$ cat config.mk
export PLATFORM = ihp-sg13g2
export DESIGN_NAME = fifo_wr_arbiter
export DESIGN_NICKNAME = d
export VERILOG_FILES = /design/src/rtl/fifo_arb_pkg.sv /design/src/rtl/fifo_wr_arbiter_rr_pick.sv /design/src/rtl/fifo_wr_arbiter.sv
export SDC_FILE = /design/constraint.sdc
export NUM_CORES = 1
export LEC_CHECK = 0
export ABC_AREA = 1
export BUFFER_PORTS_ARGS = -buffer_cell sg13g2_buf_2
export CORE_MARGIN = 20
export CORE_UTILIZATION = 36
export CTS_CLUSTER_SIZE = 7
export DETAILED_ROUTE_END_ITERATION = 12
export PLACE_DENSITY = 0.64
export SETUP_SLACK_MARGIN = 0.02
export SLEW_MARGIN = 20
export SYNTH_ARGS = -nofsm -noshare
export SYNTH_HDL_FRONTEND = slang
export SYNTH_SLANG_ARGS = --single-unit
export TNS_END_PERCENT = 1
$ cat constraint.sdc
create_clock -name clk -period 2 [get_ports clk]
set_input_delay 0.2 -clock clk [delete_from_list [all_inputs] [get_ports clk]]
set_output_delay 0.2 -clock clk [all_outputs]
set_load 0.1 [all_outputs]
$ cat src/rtl/fifo_arb_pkg.sv
// fifo_arb_pkg: FSM state type, default parameters and one-hot index helper for fifo_wr_arbiter
package fifo_arb_pkg;

    typedef enum logic [1:0] {
        IDLE  = 2'd0,
        ARB   = 2'd1,
        STALL = 2'd2
    } arb_state_e;

    localparam int DEF_NUM_REQ    = 4;
    localparam int DEF_DATA_WIDTH = 32;
    localparam int DEF_FIFO_DEPTH = 8;

    function automatic logic [2:0] oh2idx(input logic [7:0] oh);
        oh2idx = '0;
        for (int i = 0; i < 8; i++)
            if (oh[i]) oh2idx = 3'(i);
    endfunction

endpackage

$ cat src/rtl/fifo_wr_arbiter_rr_pick.sv
// rr_pick: one-hot pick of the first asserted request after last_gnt, wrapping modulo NUM_REQ
module rr_pick #(
    parameter int  NUM_REQ = 4,
    localparam int LW      = $clog2(NUM_REQ)
) (
    input  logic [NUM_REQ-1:0] req,
    input  logic [LW-1:0]      last_gnt,
    output logic [NUM_REQ-1:0] gnt
);

    logic [LW-1:0] idx;

    always_comb begin
        gnt = '0;
        idx = '0;
        for (int k = NUM_REQ; k >= 1; k--) begin
            idx = LW'((int'(last_gnt) + k) % NUM_REQ);
            gnt = req[idx] ? NUM_REQ'(1) << idx : gnt;
        end
    end

endmodule

$ cat src/rtl/fifo_wr_arbiter.sv
// fifo_wr_arbiter: round-robin FIFO write arbiter with credit tracking; FIFO_WR_ARB_GRANT_CNT_EN adds grant_cnt
module fifo_wr_arbiter
    import fifo_arb_pkg::*;
#(
    parameter int  NUM_REQ    = DEF_NUM_REQ,
    parameter int  DATA_WIDTH = DEF_DATA_WIDTH,
    parameter int  FIFO_DEPTH = DEF_FIFO_DEPTH,
    localparam int CW         = $clog2(FIFO_DEPTH + 1),
    localparam int LW         = $clog2(NUM_REQ)
) (
    input  logic                          clk,
    input  logic                          rst_n,
    input  logic [NUM_REQ-1:0]            req,
    input  logic [NUM_REQ*DATA_WIDTH-1:0] req_data,
    output logic [NUM_REQ-1:0]            gnt,
    output logic                          fifo_cs,
    output logic                          fifo_wr_en,
    output logic [DATA_WIDTH-1:0]         fifo_data_in,
    input  logic                          fifo_rd_en,
    input  logic                          fifo_empty,
    input  logic                          fifo_full,
    output logic [CW-1:0]                 credits,
`ifdef FIFO_WR_ARB_GRANT_CNT_EN
    output logic [15:0]                   grant_cnt,
`endif
    output logic                          ovf_err
);

    arb_state_e            state_q, state_d;
    logic [LW-1:0]         last_q, last_d;
    logic [CW-1:0]         credits_q, credits_d;
    logic                  wr_en_q, wr_en_d;
    logic [DATA_WIDTH-1:0] data_q, data_d;
    logic                  cs_q;
    logic                  ovf_q, ovf_d;
    logic [NUM_REQ-1:0]    pick;
    logic                  xfer, rd_acc, rd_eff;

    rr_pick #(.NUM_REQ(NUM_REQ)) u_pick (
        .req      (req),
        .last_gnt (last_q),
        .gnt      (pick)
    );

    always_comb begin
        rd_acc    = fifo_rd_en && !fifo_empty;
        rd_eff    = rd_acc && credits_q != CW'(FIFO_DEPTH);
        gnt       = (rst_n && state_q == ARB && credits_q != '0) ? pick : '0;
        xfer      = |gnt;
        credits_d = credits_q - CW'(xfer) + CW'(rd_eff);
        last_d    = xfer ? LW'(oh2idx(8'(gnt))) : last_q;
        wr_en_d   = xfer;
        data_d    = xfer ? req_data[last_d*DATA_WIDTH +: DATA_WIDTH] : data_q;
        ovf_d     = ovf_q || (wr_en_q && fifo_full && !rd_acc);
        state_d   = state_q;
        unique case (state_q)
            IDLE:    state_d = |req ? (credits_q == '0 ? STALL : ARB) : IDLE;
            ARB:     state_d = credits_d == '0 ? STALL : (|req ? ARB : IDLE);
            STALL:   state_d = credits_q != '0 ? ARB : STALL;
            default: state_d = IDLE;
        endcase
    end

`ifdef FIFO_WR_ARB_GRANT_CNT_EN
    logic [15:0] cnt_q, cnt_d;

    always_comb cnt_d = (xfer && cnt_q != 16'hFFFF) ? cnt_q + 16'd1 : cnt_q;

    always_ff @(posedge clk)
        cnt_q <= !rst_n ? '0 : cnt_d;

    assign grant_cnt = cnt_q;
`endif

    always_ff @(posedge clk) begin
        if (!rst_n) begin
            state_q   <= IDLE;
            last_q    <= LW'(NUM_REQ - 1);
            credits_q <= CW'(FIFO_DEPTH);
            wr_en_q   <= 1'b0;
            data_q    <= '0;
            cs_q      <= 1'b0;
            ovf_q     <= 1'b0;
        end else begin
            state_q   <= state_d;
            last_q    <= last_d;
            credits_q <= credits_d;
            wr_en_q   <= wr_en_d;
            data_q    <= data_d;
            cs_q      <= 1'b1;
            ovf_q     <= ovf_d;
        end
    end

    assign fifo_cs      = cs_q;
    assign fifo_wr_en   = wr_en_q;
    assign fifo_data_in = data_q;
    assign credits      = credits_q;
    assign ovf_err      = ovf_q;

endmodule
# --- Yosys cells after proc, flatten, opt, wreduce, memory -nomap -nowiden ---
# Index checks and enable logic that the tools add are counted.
classes:
  eq_ne: 3
  reduce_logical: 15
  n_addsub: 6
  n_shift: 5
  mux: 24
  magnitude_cmp: 4
ops:
  columns: ["op", "count"]
  rows:
  - ["$shiftx 128x8->32", 1]
  - ["$mux 4", 5]
  - ["$shl 1x2->4 const A", 4]
  - ["$mux 2", 7]
  - ["$lt 2x3->1 const B", 4]
  - ["$bmux 1 s2", 4]
  - ["$logic_not 4->1", 2]
  - ["$reduce_or 4->1", 2]
  - ["$mux 1", 7]
  - ["$logic_and 1x1->1", 6]
  - ["$pmux 2 s3", 1]
  - ["$add 2x1->2 const B", 2]
  - ["$add 2x2->2 const B", 2]
  - ["$add 4x1->4", 1]
  - ["$ne 4x4->1 const B", 1]
  - ["$reduce_bool 4->1", 1]
  - ["$sub 4x1->4", 1]
  - ["$eq 2x1->1 const B", 1]
  - ["$eq 2x2->1 const B", 1]
  - ["$logic_not 1->1", 2]
  - ["$logic_not 2->1", 1]
  - ["$logic_or 1x1->1", 1]
totals:
  input_bits: 137
  reg_bits: 43
  word_cells: 64
  out_inout_bits: 43

# --- Longest topological paths before layout ---
# Gate-level depths: netlist (run 1).
depth:
  depth_word: 14
  mapped_depth: 25
  depth_no_buf: 23

# --- Hierarchy ---
# Synthesis (run 1) repeated with hierarchy kept, for this count alone.
hier_totals:
  hier_cells: 435
  hier_area_um2: 5891.9
modules_own_cells:
  columns: ["module", "area_per_inst_um2", "cells_each", "seq_area_each_um2", "n_inst"]
  rows:
  - ["fifo_wr_arbiter", 5365.8, 383, 2106.5, 1]
  - ["rr_pick", 526.1, 52, 0.0, 1]

# --- Least setup slack after synthesis (run 1) ---
# Ideal clock, no wire load.
synth_path:
  kind: "flip-flop to flip-flop"
  from: "reg credits_q[1] (netlist: credits[1])"
  to: "reg data_q[0] (netlist: fifo_data_in[0])"
  setup_ps: 126
  stages_incl_launch_ff: 12
  path_buffers: 2
  t_arrival_ps: 2187
  synth_period_minus_slack_ps: 2313
  required_time_ps: 1874
  path_slack_ps: -313
  cell_sequence: "dfrbpq_1 nor3_1 nand2b_1 nand2_1 a21oi_1 nor2_1 nand2_2 buf_8 buf_8 mux2_1 a22oi_1 a21oi_1"
synth_between:
  word_cells_on_any_way: 9
  cone_classes: "1 x shift; 5 x mux; 3 x reduce/logical"
synth_rtl:
  columns: ["element", "line_no", "text"]
  rows:
  - ["start, declared", "fifo_wr_arbiter.sv:31", "logic [CW-1:0] credits_q, credits_d;"]
  - ["start signal, assigned", "fifo_wr_arbiter.sv:79", "credits_q <= CW'(FIFO_DEPTH);"]
  - ["start signal, assigned", "fifo_wr_arbiter.sv:87", "credits_q <= credits_d;"]
  - ["$reduce_bool 4->1 (*)", "fifo_wr_arbiter.sv:48", "gnt = (rst_n && state_q == ARB && credits_q != '0) ? pick : '0;"]
  - ["$logic_and 1x1->1 (*)", "fifo_wr_arbiter.sv:48", null]
  - ["$mux 4 (*)", "fifo_wr_arbiter.sv:48", null]
  - ["net gnt[3]", "fifo_wr_arbiter.sv:15", "output logic [NUM_REQ-1:0] gnt,"]
  - ["$reduce_or 4->1 or $mux 2 (tied branches)", "fifo_wr_arbiter.sv:49, fifo_arb_pkg.sv:17", null]
  - ["$mux 2", "fifo_wr_arbiter.sv:51", "last_d = xfer ? LW'(oh2idx(8'(gnt))) : last_q;"]
  - ["$shiftx 128x8->32", "fifo_wr_arbiter.sv:53", "data_d = xfer ? req_data[last_d*DATA_WIDTH +: DATA_WIDTH] : data_q;"]
  - ["end signal, assigned", "fifo_wr_arbiter.sv:89", "data_q <= data_d;"]
  - ["end, declared", "fifo_wr_arbiter.sv:33", "logic [DATA_WIDTH-1:0] data_q, data_d;"]
# Mark *: on every way through the listed nets, which the timed path passes. The rest lies on a longest branch.
# A chain may end at the register's enable or synchronous reset.

# --- Worst setup path in the final report (run 1) ---
layout_path:
  from: "reg last_q[0]"
  to: "reg state_q[1]"
layout_between:
  elab_chain_len: 14
  word_cells_on_any_way: 27
  cone_classes: "6 x add/sub; 4 x shift; 15 x mux; 2 x reduce/logical"
layout_rtl:
  columns: ["element", "line_no", "text"]
  rows:
  - ["start, declared", "fifo_wr_arbiter.sv:30", "logic [LW-1:0] last_q, last_d;"]
  - ["start signal, assigned", "fifo_wr_arbiter.sv:78", "last_q <= LW'(NUM_REQ - 1);"]
  - ["start signal, assigned", "fifo_wr_arbiter.sv:86", "last_q <= last_d;"]
  - ["$add 2x1->2", "fifo_wr_arbiter_rr_pick.sv:17", "idx = LW'((int'(last_gnt) + k) % NUM_REQ);"]
  - ["$bmux 1 s2", "fifo_wr_arbiter_rr_pick.sv:18", "gnt = req[idx] ? NUM_REQ'(1) << idx : gnt;"]
  - ["$mux 1 (not written as such)", "fifo_wr_arbiter_rr_pick.sv:18", null]
  - ["$mux 4 (3 in series)", "fifo_wr_arbiter_rr_pick.sv:18", null]
  - ["$mux 4 (*)", "fifo_wr_arbiter_rr_pick.sv:18", null]
  - ["$mux 4 (*)", "fifo_wr_arbiter.sv:48", null]
  - ["$reduce_or 4->1 (*)", "fifo_wr_arbiter.sv:49", "xfer = |gnt;"]
  - ["$sub 4x1->4 (*)", "fifo_wr_arbiter.sv:50", "credits_d = credits_q - CW'(xfer) + CW'(rd_eff);"]
  - ["$add 4x1->4 (*)", "fifo_wr_arbiter.sv:50", null]
  - ["$logic_not 4->1 (*)", "fifo_wr_arbiter.sv:58", "ARB: state_d = credits_d == '0 ? STALL : (|req ? ARB : IDLE);"]
  - ["$mux 2 (*)", "fifo_wr_arbiter.sv:58", null]
  - ["$pmux 2 s3 (*)", "fifo_wr_arbiter.sv:56", "unique case (state_q)"]
  - ["end signal, assigned", "fifo_wr_arbiter.sv:85", "state_q <= state_d;"]
  - ["end, declared", "fifo_wr_arbiter.sv:29", "arb_state_e state_q, state_d;"]
# Mark *: on every way between the ends. The rest lies on a longest branch, timed or not. The select of a mux whose other input is x is not followed.

==> results of run 1 <==
[worst max-delay path, stage by stage (launching register included)]
cell      delay [ns]
dfrbpq_2        0.25
buf_8           0.10
nor2_2          0.04
nor2_2          0.11
nand2_2         0.08
nand2_2         0.05
nand2_2         0.06
nand2b_2        0.04
a21oi_2         0.07
a21oi_2         0.09
nand3_1         0.11
buf_2           0.11
nand2_2         0.08
nand2_2         0.07
xnor2_1         0.11
nor2b_2         0.12
nor2b_2         0.12
nand3_1         0.08
a21oi_1         0.10
[metrics by stage]
stage | area [µm²] | std cells | setup slack (ns) | TNS [ns]
detailed placement | 8010 | 683 | 0.0229 | 0
global route | 8390 | 710 | -0.0907 | -0.584
finish | 8390 | 710 | 0.0815 | 0
CTS | 8180 | 699 | 0.0418 | 0
floorplan | 6330 | 479 | -0.00829 | -0.0763
global placement | 8010 | 683 | 0.0754 | 0
[sequential cells by signal, summed over array words and instances, names as in the netlist]
name	count
credits	4
fifo_cs	1
fifo_data_in	32
fifo_wr_en	1
last_q	2
ovf_err	1
state_q	2
[layout by cell type (no fill, tap or decap)]
cell      count
nor2b_2       2
inv_1        55
nor3_2        2
o21ai_1      33
nor2_2        6
nor2_1        5
nor4_1        1
buf_1        45
nand3_1      13
xor2_1        2
buf_2       195
a22oi_1      32
nand4_1       1
a21oi_2       4
nor3_1        1
xnor2_1       3
inv_4         1
dfrbpq_2      6
nand2_2      27
nand2b_2      7
buf_4        14
a21oi_1      72
buf_8         3
tiehi        43
nor2b_1       3
dfrbpq_1     37
nand2_1      26
a21o_1        1
nand2b_1     35
mux2_1       32
inv_2         3
[worst paths after layout]
check,start,to,slack (ns),depth (start not counted)
setup / recovery,last_q[0],state_q[1],0.08,18
hold / removal,fifo_full,ovf_err,0.15,3
setup reg to reg,last_q[0],state_q[1],0.08,18
hold reg to reg,ovf_err,ovf_err,0.30,2
[per-layer routing]
metal / GRT usage [%] / part of all wire (%) / wire length (µm) / up-vias
Metal1: - / - / - / 2001
Metal2: 19.2 / 52 / 9100 / 1650
Metal3: 13.8 / 47 / 8150 / 47
Metal4: 0 / 1.1 / 192 / 0
Metal5: 0 / 0 / 0 / -
[area by class of cell]
| type | count | area share [%] |
|---|---|---|
| Multi-Input combinational cell | 308 | 38.9 |
| Timing Repair Buffer | 246 | 26.5 |
| Sequential cell | 43 | 25.2 |
| Tie cell | 43 | 3.72 |
| Inverter | 54 | 3.63 |
| Clock buffer | 11 | 1.73 |
| Clock inverter | 5 | 0.324 |
[where the power goes]
| part | switching [mW] | internal, mW | total (mW) |
|---|---|---|---|
| registers | 0.178 | 1.72 | 1.90 |
| logic | 3.01 | 1.66 | 4.67 |
| clock network | 0.212 | 0.184 | 0.397 |
| total | 3.40 | 3.56 | 6.96 |
[what timing repair did]
action,4_1_cts,5_1_grt
setup buffers,0,11
endpoints found under the setup margin,1,33
resized for setup,2,33
pin swaps,1,14
[cell families after synthesis]
group | synth area share [%]
XOR/XNOR | 1.21
multiplexers | 9.70
other | 0.121
AND/OR/NAND/NOR | 19.5
buffers and inverters | 11.5
AO/OA/AOI/OAI | 22.8
flip-flops | 35.2
==> impl.org, run 1 <==
** STA
- At the pin with the least slew margin, the transition time is 0.308 ns.
- Minimum period implied by the final worst setup slack :: 1.92 ns
- The final count of pins violating max slew came to 0.
- Normalized max-slew margin :: 87.7%
- On the final layout, the worst hold slack is 0.148 ns.
- The worst path uses 95.9% of the clock period.
- The number of hold violations in the final report is 0.
- For this run, the top clock speed supported by timing is 0.521 GHz.
- Setup repair after global routing could not meet its margin everywhere.
- Post-Route Skew :: 0.00839 ns
- Max-fanout violation count :: 0
- Setup violations remaining at the end of the flow were counted as 0.

** Power
- Dividing total power by cell area gives a power density of 830 nW/µm².
- Power comes to 6.96 mW.
- Peak VDD IR :: ~12 mV
- Standby leakage power :: between 500 and 600 nW

** Clock network
- For this design, the sink count on the clock tree is 43.
- H-tree Lvls :: 3
- The root buffer cell chosen for the clock tree is buf_4.
- Clock latency reported for the late side of the worst-skew pair :: around 0.23 ns
- Deepest clock path buffer count :: 2
- Clock Pin Slew Worst Setup and Hold Paths :: 0.05 ns
- TritonCTS built the clock tree.
- The number of hold buffers added after CTS was 0.
- The number of clock buffers added by TritonCTS is 9.

** Yosys
- a21oi_1 is the most common cell in the netlist.
- Synthesis inferred 43 register bits.
- For this run, the leading register cell type out of synthesis is dfrbpq_1.
- Syn. warnings :: 1
- Averaged over all synthesized cells, the footprint is 13.7 µm².
- Top cell type by total area after synthesis :: dfrbpq_1
- Share of synthesized area occupied by flip-flops and latches :: 35.2%
- Share of Yosys cell area claimed by the top area cell type :: between 30% and 40%
- Summed instance area of the synthesized netlist :: 5990 µm²
- The commonest cells after synthesis are a21oi_1 (73), inv_1 (51), dfrbpq_1 (43).
- Synthesis handed over a netlist of 437 instances.
- By area the synthesized netlist is led by dfrbpq_1 (35%), a21oi_1 (11%), mux2_1 (9.7%).
- Number of distinct library cell variants in the gate-level netlist after synthesis :: 30

** Finish
- The sequential cells in the finished layout cover a total of 2120 µm².
- The number of antenna diodes in the final layout is 0.
- Once layout is complete, the utilization of the core stands at between 50% and 60%.
- Combined area of the multi-input logic cells :: roughly 3300 µm²
- Counting the fill cells in the layout gives between 900 and 1,000.
- Layout cell share with drive strength beyond 1 :: 38.0%
- Compared with the post-synthesis result, the final layout area differs by 40.2%.
- Post-layout nets :: around 840

** Place
- The wire-length estimate of the detail-placed layout is 14,700 µm.
- Input/output buffers :: 179
- RD Place Congestion :: around 0.63

** Critical path
- STA classifies the critical path startpoint as a flip-flop.
- Arrival time worst endpoint :: 2.02 ns
- Setup crit end kind :: flip-flop
- Required @ worst endpoint :: 2.10 ns
- Max Fanout on Critical Path :: 6
- Worst Setup Path Type :: reg2reg

** Run status
- The run finished with clean final reports.

** Floorplanning
- Area of the core :: 16,000 µm²
- Site Rows :: 33
- Number of tap instances :: 0
- The die covers 28,500 µm².
- Starting utilization of the core area :: a little under two fifths
- Die Ht :: roughly 170 µm
- IO Pins :: between 150 and 200
- Measured along the x axis, the die boundary spans 169 µm.

** GRT
- Pin count of the biggest net entering global routing :: 9
- The via count of the first global-routing pass came to ~3,900.
- Summed over all layers, the global routing overflow is 0.
- The first global-routing pass estimated around 26,000 µm of wire.
- Global routing used 8.10% of the available tracks across all layers.
- Initial antenna violation count :: 0

** Min path
- The path class of the tightest hold or removal check is in2reg.

** Detailed routing
- After the first detailed-routing iteration, the DRC count stood at 148.
- ANT nets after route :: 0
- After detailed routing, the number of vias per cell comes to 5.21.
- After detailed routing, the average wire length per cell comes to 24.6 µm.
- Wire length reported by the detailed router :: 17,400 µm
- In the routed design, unresolved DRC markers number 0.
- Total iterations of the first detailed-routing run :: 4
- The final route contains 3,698 vias.

** Job
- Max-Cap Viols :: 0
(Power assumes the default switching activity.)
==> inputs of run 2 (changes only) <==
--- a/config.mk
+++ b/config.mk
@@ -5,7 +5,7 @@
 export SDC_FILE = /design/constraint.sdc
 export NUM_CORES = 1
 export LEC_CHECK = 0
-export ABC_AREA = 1
+export ABC_AREA = 0
 export BUFFER_PORTS_ARGS = -buffer_cell sg13g2_buf_2
 export CORE_MARGIN = 20
 export CORE_UTILIZATION = 36
==> run 2 against run 1 <==
Clock skew fell by 0.0019 ns. Sequential cell count did not move. Area after synthesis shrank 0.30%. Setup slack improved by 0.21 ns. Critical path type is now reg2out. Critical endpoint is now gnt[0].
==> impl.org, run 2 <==
** Critical path
- Path depth of the worst reg2reg path :: 9 (-9)
- Tracing the worst setup path back leads to its startpoint at last_q[1].
- Max Fanout on Critical Path :: 8 (+2)
- STA classifies the critical path endpoint as an output port.
- Worst reg2reg setup slack :: 0.33 ns (+0.25 ns)
- R2r startpoint :: last_q[1]
- The worst setup path is launched from a flip-flop.
- The data required time of the critical path was 1.80 ns (-0.30 ns).
- The critical path in this run is classified as reg2out.
- The worst register-to-register path ends at fifo_data_in[5].
- Arrival time worst endpoint :: 1.51 ns (-0.51 ns)

** Clock network
- Num Clock Sinks :: 43 (unchanged)
- Clock tree from TritonCTS :: built
- Number of setup buffers added after CTS :: 0 (unchanged)
- The number of H-tree levels is 3 (unchanged).
- The clock buffer count from CTS was 9 (unchanged).
- The number of gates given a new drive strength after cts came to 0 (-2).
- Clock Pin Slew Worst Setup and Hold Paths :: 0.05 ns (about the same)
- The clock insertion delay at the later pin of the skew report is 0.23 ns (about the same).
- The cell sitting at the root of the clock tree is a buf_4.
- Deepest clock path buffer count :: 2 (unchanged)
- Count of hold-fix buffers inserted at cts :: 0 (unchanged)

** Min path
- The number of stages on the worst hold path came to 3 (unchanged).
- Destination of the worst hold path :: fifo_data_in[8]
- Hold path start :: req_data[8]
- Worst hold path class :: in2reg

** GRT
- The sum of overflow across all layers after global routing is 0 (unchanged).
- The pin count of the biggest net entering global routing came to 9 (unchanged).
- The global-route total usage across every layer is 7.85% (-0.25 points).
- Initial antenna violation count :: 0 (unchanged)
- The via count of the first global-routing pass came to 3,641 (-7.3%).
- Wire length of the first global-routing pass :: 24,900 µm (-4.0%)
- Routing usage on Metal3 :: 12.0% (-1.8 points)
- Global routing usage on Metal2 :: 19.9% (+0.69 points)
- Metal4 GRT Util :: 0.530% (+0.53 points)
- After global routing, the most crowded layer is Metal2.

** Detailed routing
- Total DRC errors in the routed layout :: 0 (unchanged)
- The number of vias per cell after detailed routing was 5.29 (+1.5%).
- The routed length on Metal2 came to 9080 µm (-0.18%).
- Total iterations of the first detailed-routing run :: 4 (unchanged)
- The overall via count from detail_route came to 3,284 (-11%).
- The final routed wirelength across all metal layers came to 16,700 µm (-4.4%).
- Length of routed Metal4 wiring :: 487 µm (+150%)
- The routed length per instance came to 26.8 µm (+9.3%).
- The length of routed Metal3 wiring was 7100 µm (-13%).
- The number of DRC markers in iteration 0 is 131 (-11%).
- ANT nets after route :: 0 (unchanged)

** Place
- Placed Instances :: 607 (-11%)
- RD Place Congestion :: 0.592 (-5.4%)
- The number of buffers added on ports came to 179 (unchanged).
- The placed wire-length estimate after detailed placement came to 14,000 µm (-4.6%).

** STA
- Post-Route Skew :: 0.00651 ns (-0.00188 ns)
- Max Slew Vio Count :: 0 (unchanged)
- Max Clock Freq :: 0.585 GHz (+12%)
- The actual slew at the worst max-slew pin was 0.297 ns (-0.0110 ns).
- Hold slack :: 0.142 ns (-0.00575 ns)
- Minimum period implied by the final worst setup slack :: 1.71 ns (-0.208 ns)
- Final total negative setup slack :: 0 ns (unchanged)
- Max-fanout violation count :: 0 (unchanged)
- The number of hold violations in the final report came to 0 (unchanged).
- The ratio of final minimum period to clock period was 85.5% (-10 points).
- Setup repair after global routing left no endpoint under its margin.
- The headroom to the max-slew limit is 88.1% (+0.44 points).
- Count of final setup violators :: 0 (unchanged)

** Yosys
- Share of Yosys cell area claimed by the top area cell type :: 35.3% (+0.10 points)
- Top flip-flop cell by instance count after synthesis :: dfrbpq_1
- Ranked by total cell area, the synthesized netlist is headed by dfrbpq_1 (35%), nor4_2 (11%), mux2_1 (10%).
- In the post-synthesis netlist, the cell with the most instances is nor2_1.
- Number of distinct library cell variants in the gate-level netlist after synthesis :: 33 (+10%)
- Summed instance area of the synthesized netlist :: 5970 µm² (-0.30%)
- Ranked by instance count, the synthesized netlist is headed by nor2_1 (74), o21ai_1 (47), dfrbpq_1 (43).
- Number of instances in the synthesized netlist :: 373 (-15%)
- Top cell type by total area after synthesis :: dfrbpq_1
- The total of warnings raised by yosys was 1 (unchanged).
- Share of synthesized area occupied by flip-flops and latches :: 35.3% (+0.10 points)
- The flop and latch count out of synthesis was 43 (unchanged).
- The post-synthesis area per instance was 16.0 µm² (+17%).

** Finish
- Layout cell share with drive strength beyond 1 :: 41.9% (+3.8 points)
- Post-layout instance count excluding filler cells :: 621 (-13%)
- Diode count :: 0 (unchanged)
- Relative to the synthesized area, the layout overhead comes to 33.2%.
- The number of flip-flops in the largest register is 32 (unchanged).
- Most common cell after layout, fill and taps aside :: buf_2
- Filler cell count :: 984 (+0.20%)
- In the layout the commonest cells are buf_2 (184), nor2_1 (74), o21ai_1 (47).
- The count of nets after finishing was 755 (-10%).

** Floorplanning
- IO Pins :: 180 (unchanged)
- The number of cell rows was 33 (unchanged).
- The starting utilization of the core area is 37.3% (about the same).
- Area enclosed by the die boundary :: 28,500 µm² (-0.23%)
- Die Ht :: 169 µm (-0.12%)
- Die width :: 169 µm (-0.12%)
- Number of tap instances :: 0 (unchanged)
- Area of the core :: 16,000 µm² (-0.37%)

** Job
- Max-Cap Viols :: 0 (unchanged)

** Power
- The static leakage power is 540 nW (+3.7%).
- The highest ir drop seen on vdd is 3.27 mV (-73%).
- The overall power after layout is 3.22 mW (-54%).
- The power density over cell area was 405 nW/µm² (-51%).

** Run status
- Outcome :: finished clean
[run 2: power breakdown]
part           internal, mW  switching (mW)
clock network         0.173           0.216
registers              1.37          0.0591
logic                 0.463           0.937
total                  2.00            1.21
[run 2: critical path, cell delays in order (launching register included)]
cell and delay [ns]:
dfrbpq_1 0.22, buf_1 0.16, and2_1 0.12, o21ai_1 0.11
nand4_1 0.20, or2_1 0.23, inv_1 0.11, buf_16 0.11
[run 2: stage by stage]
stage          worst slack [ns]  area (µm²)  util, %
2_1_floorplan             0.235        6280        -
3_3_place_gp              0.388        7790     48.7
3_5_place_dp              0.322        7790     48.7
4_1_cts                   0.278        7950     49.7
5_1_grt                   0.183        7950     49.7
6_report                  0.290        7950     49.7
[run 2: worst max-delay path by stage]
stage / slack, ns / to / depth (start not counted)
2_1_floorplan: 0.23 / gnt[0] / 7
3_3_place_gp: 0.39 / fifo_data_in[6] / 9
3_5_place_dp: 0.32 / fifo_data_in[6] / 9
4_1_cts: 0.28 / gnt[0] / 7
5_1_grt: 0.18 / fifo_data_in[6] / 9
6_report: 0.29 / gnt[0] / 7
[run 2: layout make-up]
cell class	count	area (µm²)	share of cell area, %
clock buffer	9	131	1.64
clock inverter	5	27.2	0.342
inverter	8	49.0	0.616
multi-input combinational	293	3360	42.2
sequential	43	2110	26.5
tie	43	312	3.93
timing repair buffer	220	1970	24.8
[run 2: cell families (layout without fill, tap and decap cells)]
| logic type | Yosys count | after routing | share of synthesized area, % |
|---|---|---|---|
| muxes | 34 | 34 | 10.3 |
| and+or+nand+nor | 194 | 194 | 35.4 |
| DFF | 43 | 43 | 35.3 |
| xor gates and xnor gates | 1 | 1 | 0.243 |
| other | 1 | 43 | 0.122 |
| buffers and inverters | 36 | 242 | 8.48 |
| AOI/OAI and AO/OA | 64 | 64 | 10.1 |
[run 2: per-layer routing]
metal	share of wire, %	vias up
Metal1	-	1783
Metal2	54	1435
Metal3	43	66
Metal4	2.9	0
Metal5	0	-
==> inputs of run 3 (changes only) <==
--- a/config.mk
+++ b/config.mk
@@ -11,9 +11,9 @@
 export CORE_UTILIZATION = 36
 export CTS_CLUSTER_SIZE = 7
 export DETAILED_ROUTE_END_ITERATION = 12
+export MAX_ROUTING_LAYER = Metal4
 export PLACE_DENSITY = 0.64
 export SETUP_SLACK_MARGIN = 0.02
-export SLEW_MARGIN = 20
 export SYNTH_ARGS = -nofsm -noshare
 export SYNTH_HDL_FRONTEND = slang
 export SYNTH_SLANG_ARGS = --single-unit
==> constraint.sdc (replaced) <==
create_clock -name clk -period 1.95 [get_ports clk]
set_input_delay 0.195 -clock clk [delete_from_list [all_inputs] [get_ports clk]]
set_output_delay 0.195 -clock clk [all_outputs]
set_load 0.1 [all_outputs]
==> run 3 against run 2 <==
Non-clock buffer count fell by 2. Global-route usage rose by 3.0 points. Via count rose by 0.21%. Final area barely moved.
==> impl.org, run 3 (same netlist as run 2, synthesis figures left out) <==
** Run status
- Outcome :: finished clean

** Critical path
- The largest fanout on the critical path was 7 (-1).
- The data required time of the critical path came to 2.03 ns (+0.23 ns).
- In this run the critical register-to-register path is captured at fifo_data_in[22].
- R2r startpoint :: last_q[0]
- Worst Setup Path Type :: reg2reg
- Setup crit end kind :: flip-flop
- The setup slack of the worst register-to-register path is 0.25 ns (-0.08 ns).
- The arrival time of the worst setup path came to 1.78 ns (+0.27 ns).
- Path depth of the worst reg2reg path :: 9 (unchanged)
- Category of the worst setup path launch point :: flip-flop

** Floorplanning
- The full die area is 28,500 µm² (unchanged).
- The starting utilization of the core area was 37.3% (unchanged).
- Number of tap instances :: 0 (unchanged)
- The vertical die dimension was 169 µm (unchanged).
- Area of the core :: 16,000 µm² (unchanged)
- Die width :: 169 µm (unchanged)
- Site Rows :: 33 (unchanged)
- IO Pins :: 180 (unchanged)

** STA
- Max-fanout violation count :: 0 (unchanged)
- Final critical-path share of the clock period :: between 80 and 90%
- The total negative setup slack was 0 ns (unchanged).
- Post-Route Skew :: 0.00637 ns (-0.000146 ns)
- Minimum period implied by the final worst setup slack :: roughly 1.7 ns
- The headroom to the max-slew limit came to 86.9% (-1.3 points).
- Final worst slack :: 0.255 ns (-0.0353 ns)
- Max Clock Freq :: approximately 0.59 GHz
- The actual slew at the worst max-slew pin was 0.329 ns (+0.0318 ns).
- Hold slack :: 0.142 ns (+0.000182 ns)
- The setup violation total in the final timing report came to 0 (unchanged).
- Max Slew Vio Count :: 0 (unchanged)
- Setup repair after global routing left no endpoint under its margin.
- Final hold violation count :: 0 (unchanged)

** Detailed routing
- WL Metal2 :: 9010 µm (-0.83%)
- The routed length per instance came to 26.6 µm (-0.83%).
- The number of nets still failing antenna checks after routing is 0 (unchanged).
- The total DRC errors in the routed layout was 0 (unchanged).
- The number of vias per cell after detailed routing is 5.32 (+0.54%).
- Metal3 wire length :: 7210 µm (+1.6%)
- Signal routing reaches up to Metal4.
- DRT iter0 DRCs :: 140 (+6.9%)
- The detailed-router iteration count before antenna repair came to 4 (unchanged).
- Via count :: 3,291 (+0.21%)
- Wire length reported by the detailed router :: 16,500 µm (-1.2%)
- Length of routed Metal4 wiring :: 259 µm (-47%)

** Place
- DP Area :: 7790 µm² (about the same)
- The number of buffers added on ports was 179 (unchanged).
- Dpl ws :: 0.227 ns (-0.0949 ns)
- The placed wire-length estimate after detailed placement was 14,000 µm (about the same).
- RD Place Congestion :: 0.759 (+28%)
- The number of placed cells counting well taps came to 605 (-0.33%).

** Clock network
- Clock tree from TritonCTS :: built
- Clock buffer count from CTS :: 9 (unchanged)
- The maximum root-to-sink buffer count was 2 (unchanged).
- Number of setup buffers added after CTS :: 0 (unchanged)
- The clock-pin transition on the worst setup and hold timing paths came to 0.05 ns (about the same).
- The clock insertion delay at the later pin of the skew report is 0.23 ns (about the same).
- The number of clock sinks is 43 (unchanged).
- The root buffer cell chosen for the clock tree is buf_4.
- Count of hold-fix buffers inserted at cts :: 0 (unchanged)
- H-tree Lvls :: 3 (unchanged)
- The number of gates given a new drive strength after cts is 0 (unchanged).

** Finish
- The number of standard cells in the final layout excluding fillers was 619 (-0.32%).
- The library cells used most frequently in the layout, excluding fill and tap cells, are buf_2 (180), nor2_1 (74), o21ai_1 (47).
- Final Cell Area :: 7940 µm² (about the same)
- The antenna cell count is 0 (unchanged).
- Flip-flop count of the largest register, all copies and words added :: 32 (unchanged)
- Most common cell after layout, fill and taps aside :: buf_2
- The count of nets after finishing came to 753 (-0.26%).
- The signed area change from the synthesized netlist to the final layout was 33.1% (about the same).
- The share of cells above drive strength 1 came to 41.7% (-0.19 points).

** Min path
- Worst hold path class :: in2reg
- Hold Path Cell Cnt :: 3 (unchanged)
- Hold path start :: req_data[3]
- The worst hold path terminates at fifo_data_in[3].

** Power
- Standby leakage power :: 541 nW (+0.15%)
- Peak VDD IR :: 4.01 mV (+22%)
- The power density over cell area is 415 nW/µm² (+2.7%).

** GRT
- Global router's overall resource usage :: 10.9% (+3.0 points)
- The sum of overflow across all layers after global routing was 0 (unchanged).
- Vias in the first global route :: 3,630 (-0.30%)
- The initial antenna violation count came to 0 (unchanged).
- The first-pass GRT wire length came to 25,000 µm (+0.35%).
- Pin count of the biggest net entering global routing :: 9 (unchanged)

** Job
- Max-Cap Viols :: 0 (unchanged)
==> run 3: cell types whose count changed in the layout (fill, tap and decap cells not counted), sizes merged <==
cell,delta
buf,-2
==> run 3: where the power goes <==
group	internal [mW]	switching (mW)
sequential	1.40	0.0623
clock	0.178	0.216
combinational	0.477	0.964
total	2.06	1.24
==> run 3: area by class of cell <==
class / instances / area (µm²)
clock inverter: 5 / 27.2
inverter: 8 / 49.0
timing repair buffer: 218 / 1960
fill: 978 / 8040
multi-input combinational: 293 / 3360
sequential: 43 / 2110
tie: 43 / 312
clock buffer: 9 / 131
==> run 3: worst max path at each step <==
stage | start | endpoint | slack [ns] | cells past startpoint
after detailed placement | req[0] | fifo_data_in[22] | 0.23 | 9
final | last_q[0] | fifo_data_in[22] | 0.25 | 9
after floorplan | credits[1] | gnt[0] | 0.19 | 7
after global placement | last_q[0] | fifo_data_in[2] | 0.26 | 9
after global routing | last_q[0] | fifo_data_in[22] | 0.06 | 9
after CTS | last_q[0] | fifo_data_in[22] | 0.21 | 9
==> run 3: routing by layer <==
metal	global-route usage, %	up-vias
Metal1	-	1773
Metal2	19.7	1471
Metal3	12.4	47
Metal4	0	0
Metal5	-	-
==> run 3: worst max-delay path, cell delays in order, from the launching register on <==
cell and delay, ns:
dfrbpq_1 0.23, buf_1 0.15, nand2b_1 0.11, a21oi_2 0.08, nor3_2 0.28, buf_4 0.23
buf_1 0.15, mux2_1 0.14, nor2_1 0.04, nor4_1 0.15
==> run 3: through the flow <==
step / utilization, % / total power, mW
after detailed placement: 48.7 / 2.92
after global placement: 48.7 / 2.91
after floorplan: - / 2.61
after CTS: 49.7 / 3.33
after global routing: 49.7 / 3.46
final: 49.7 / 3.30
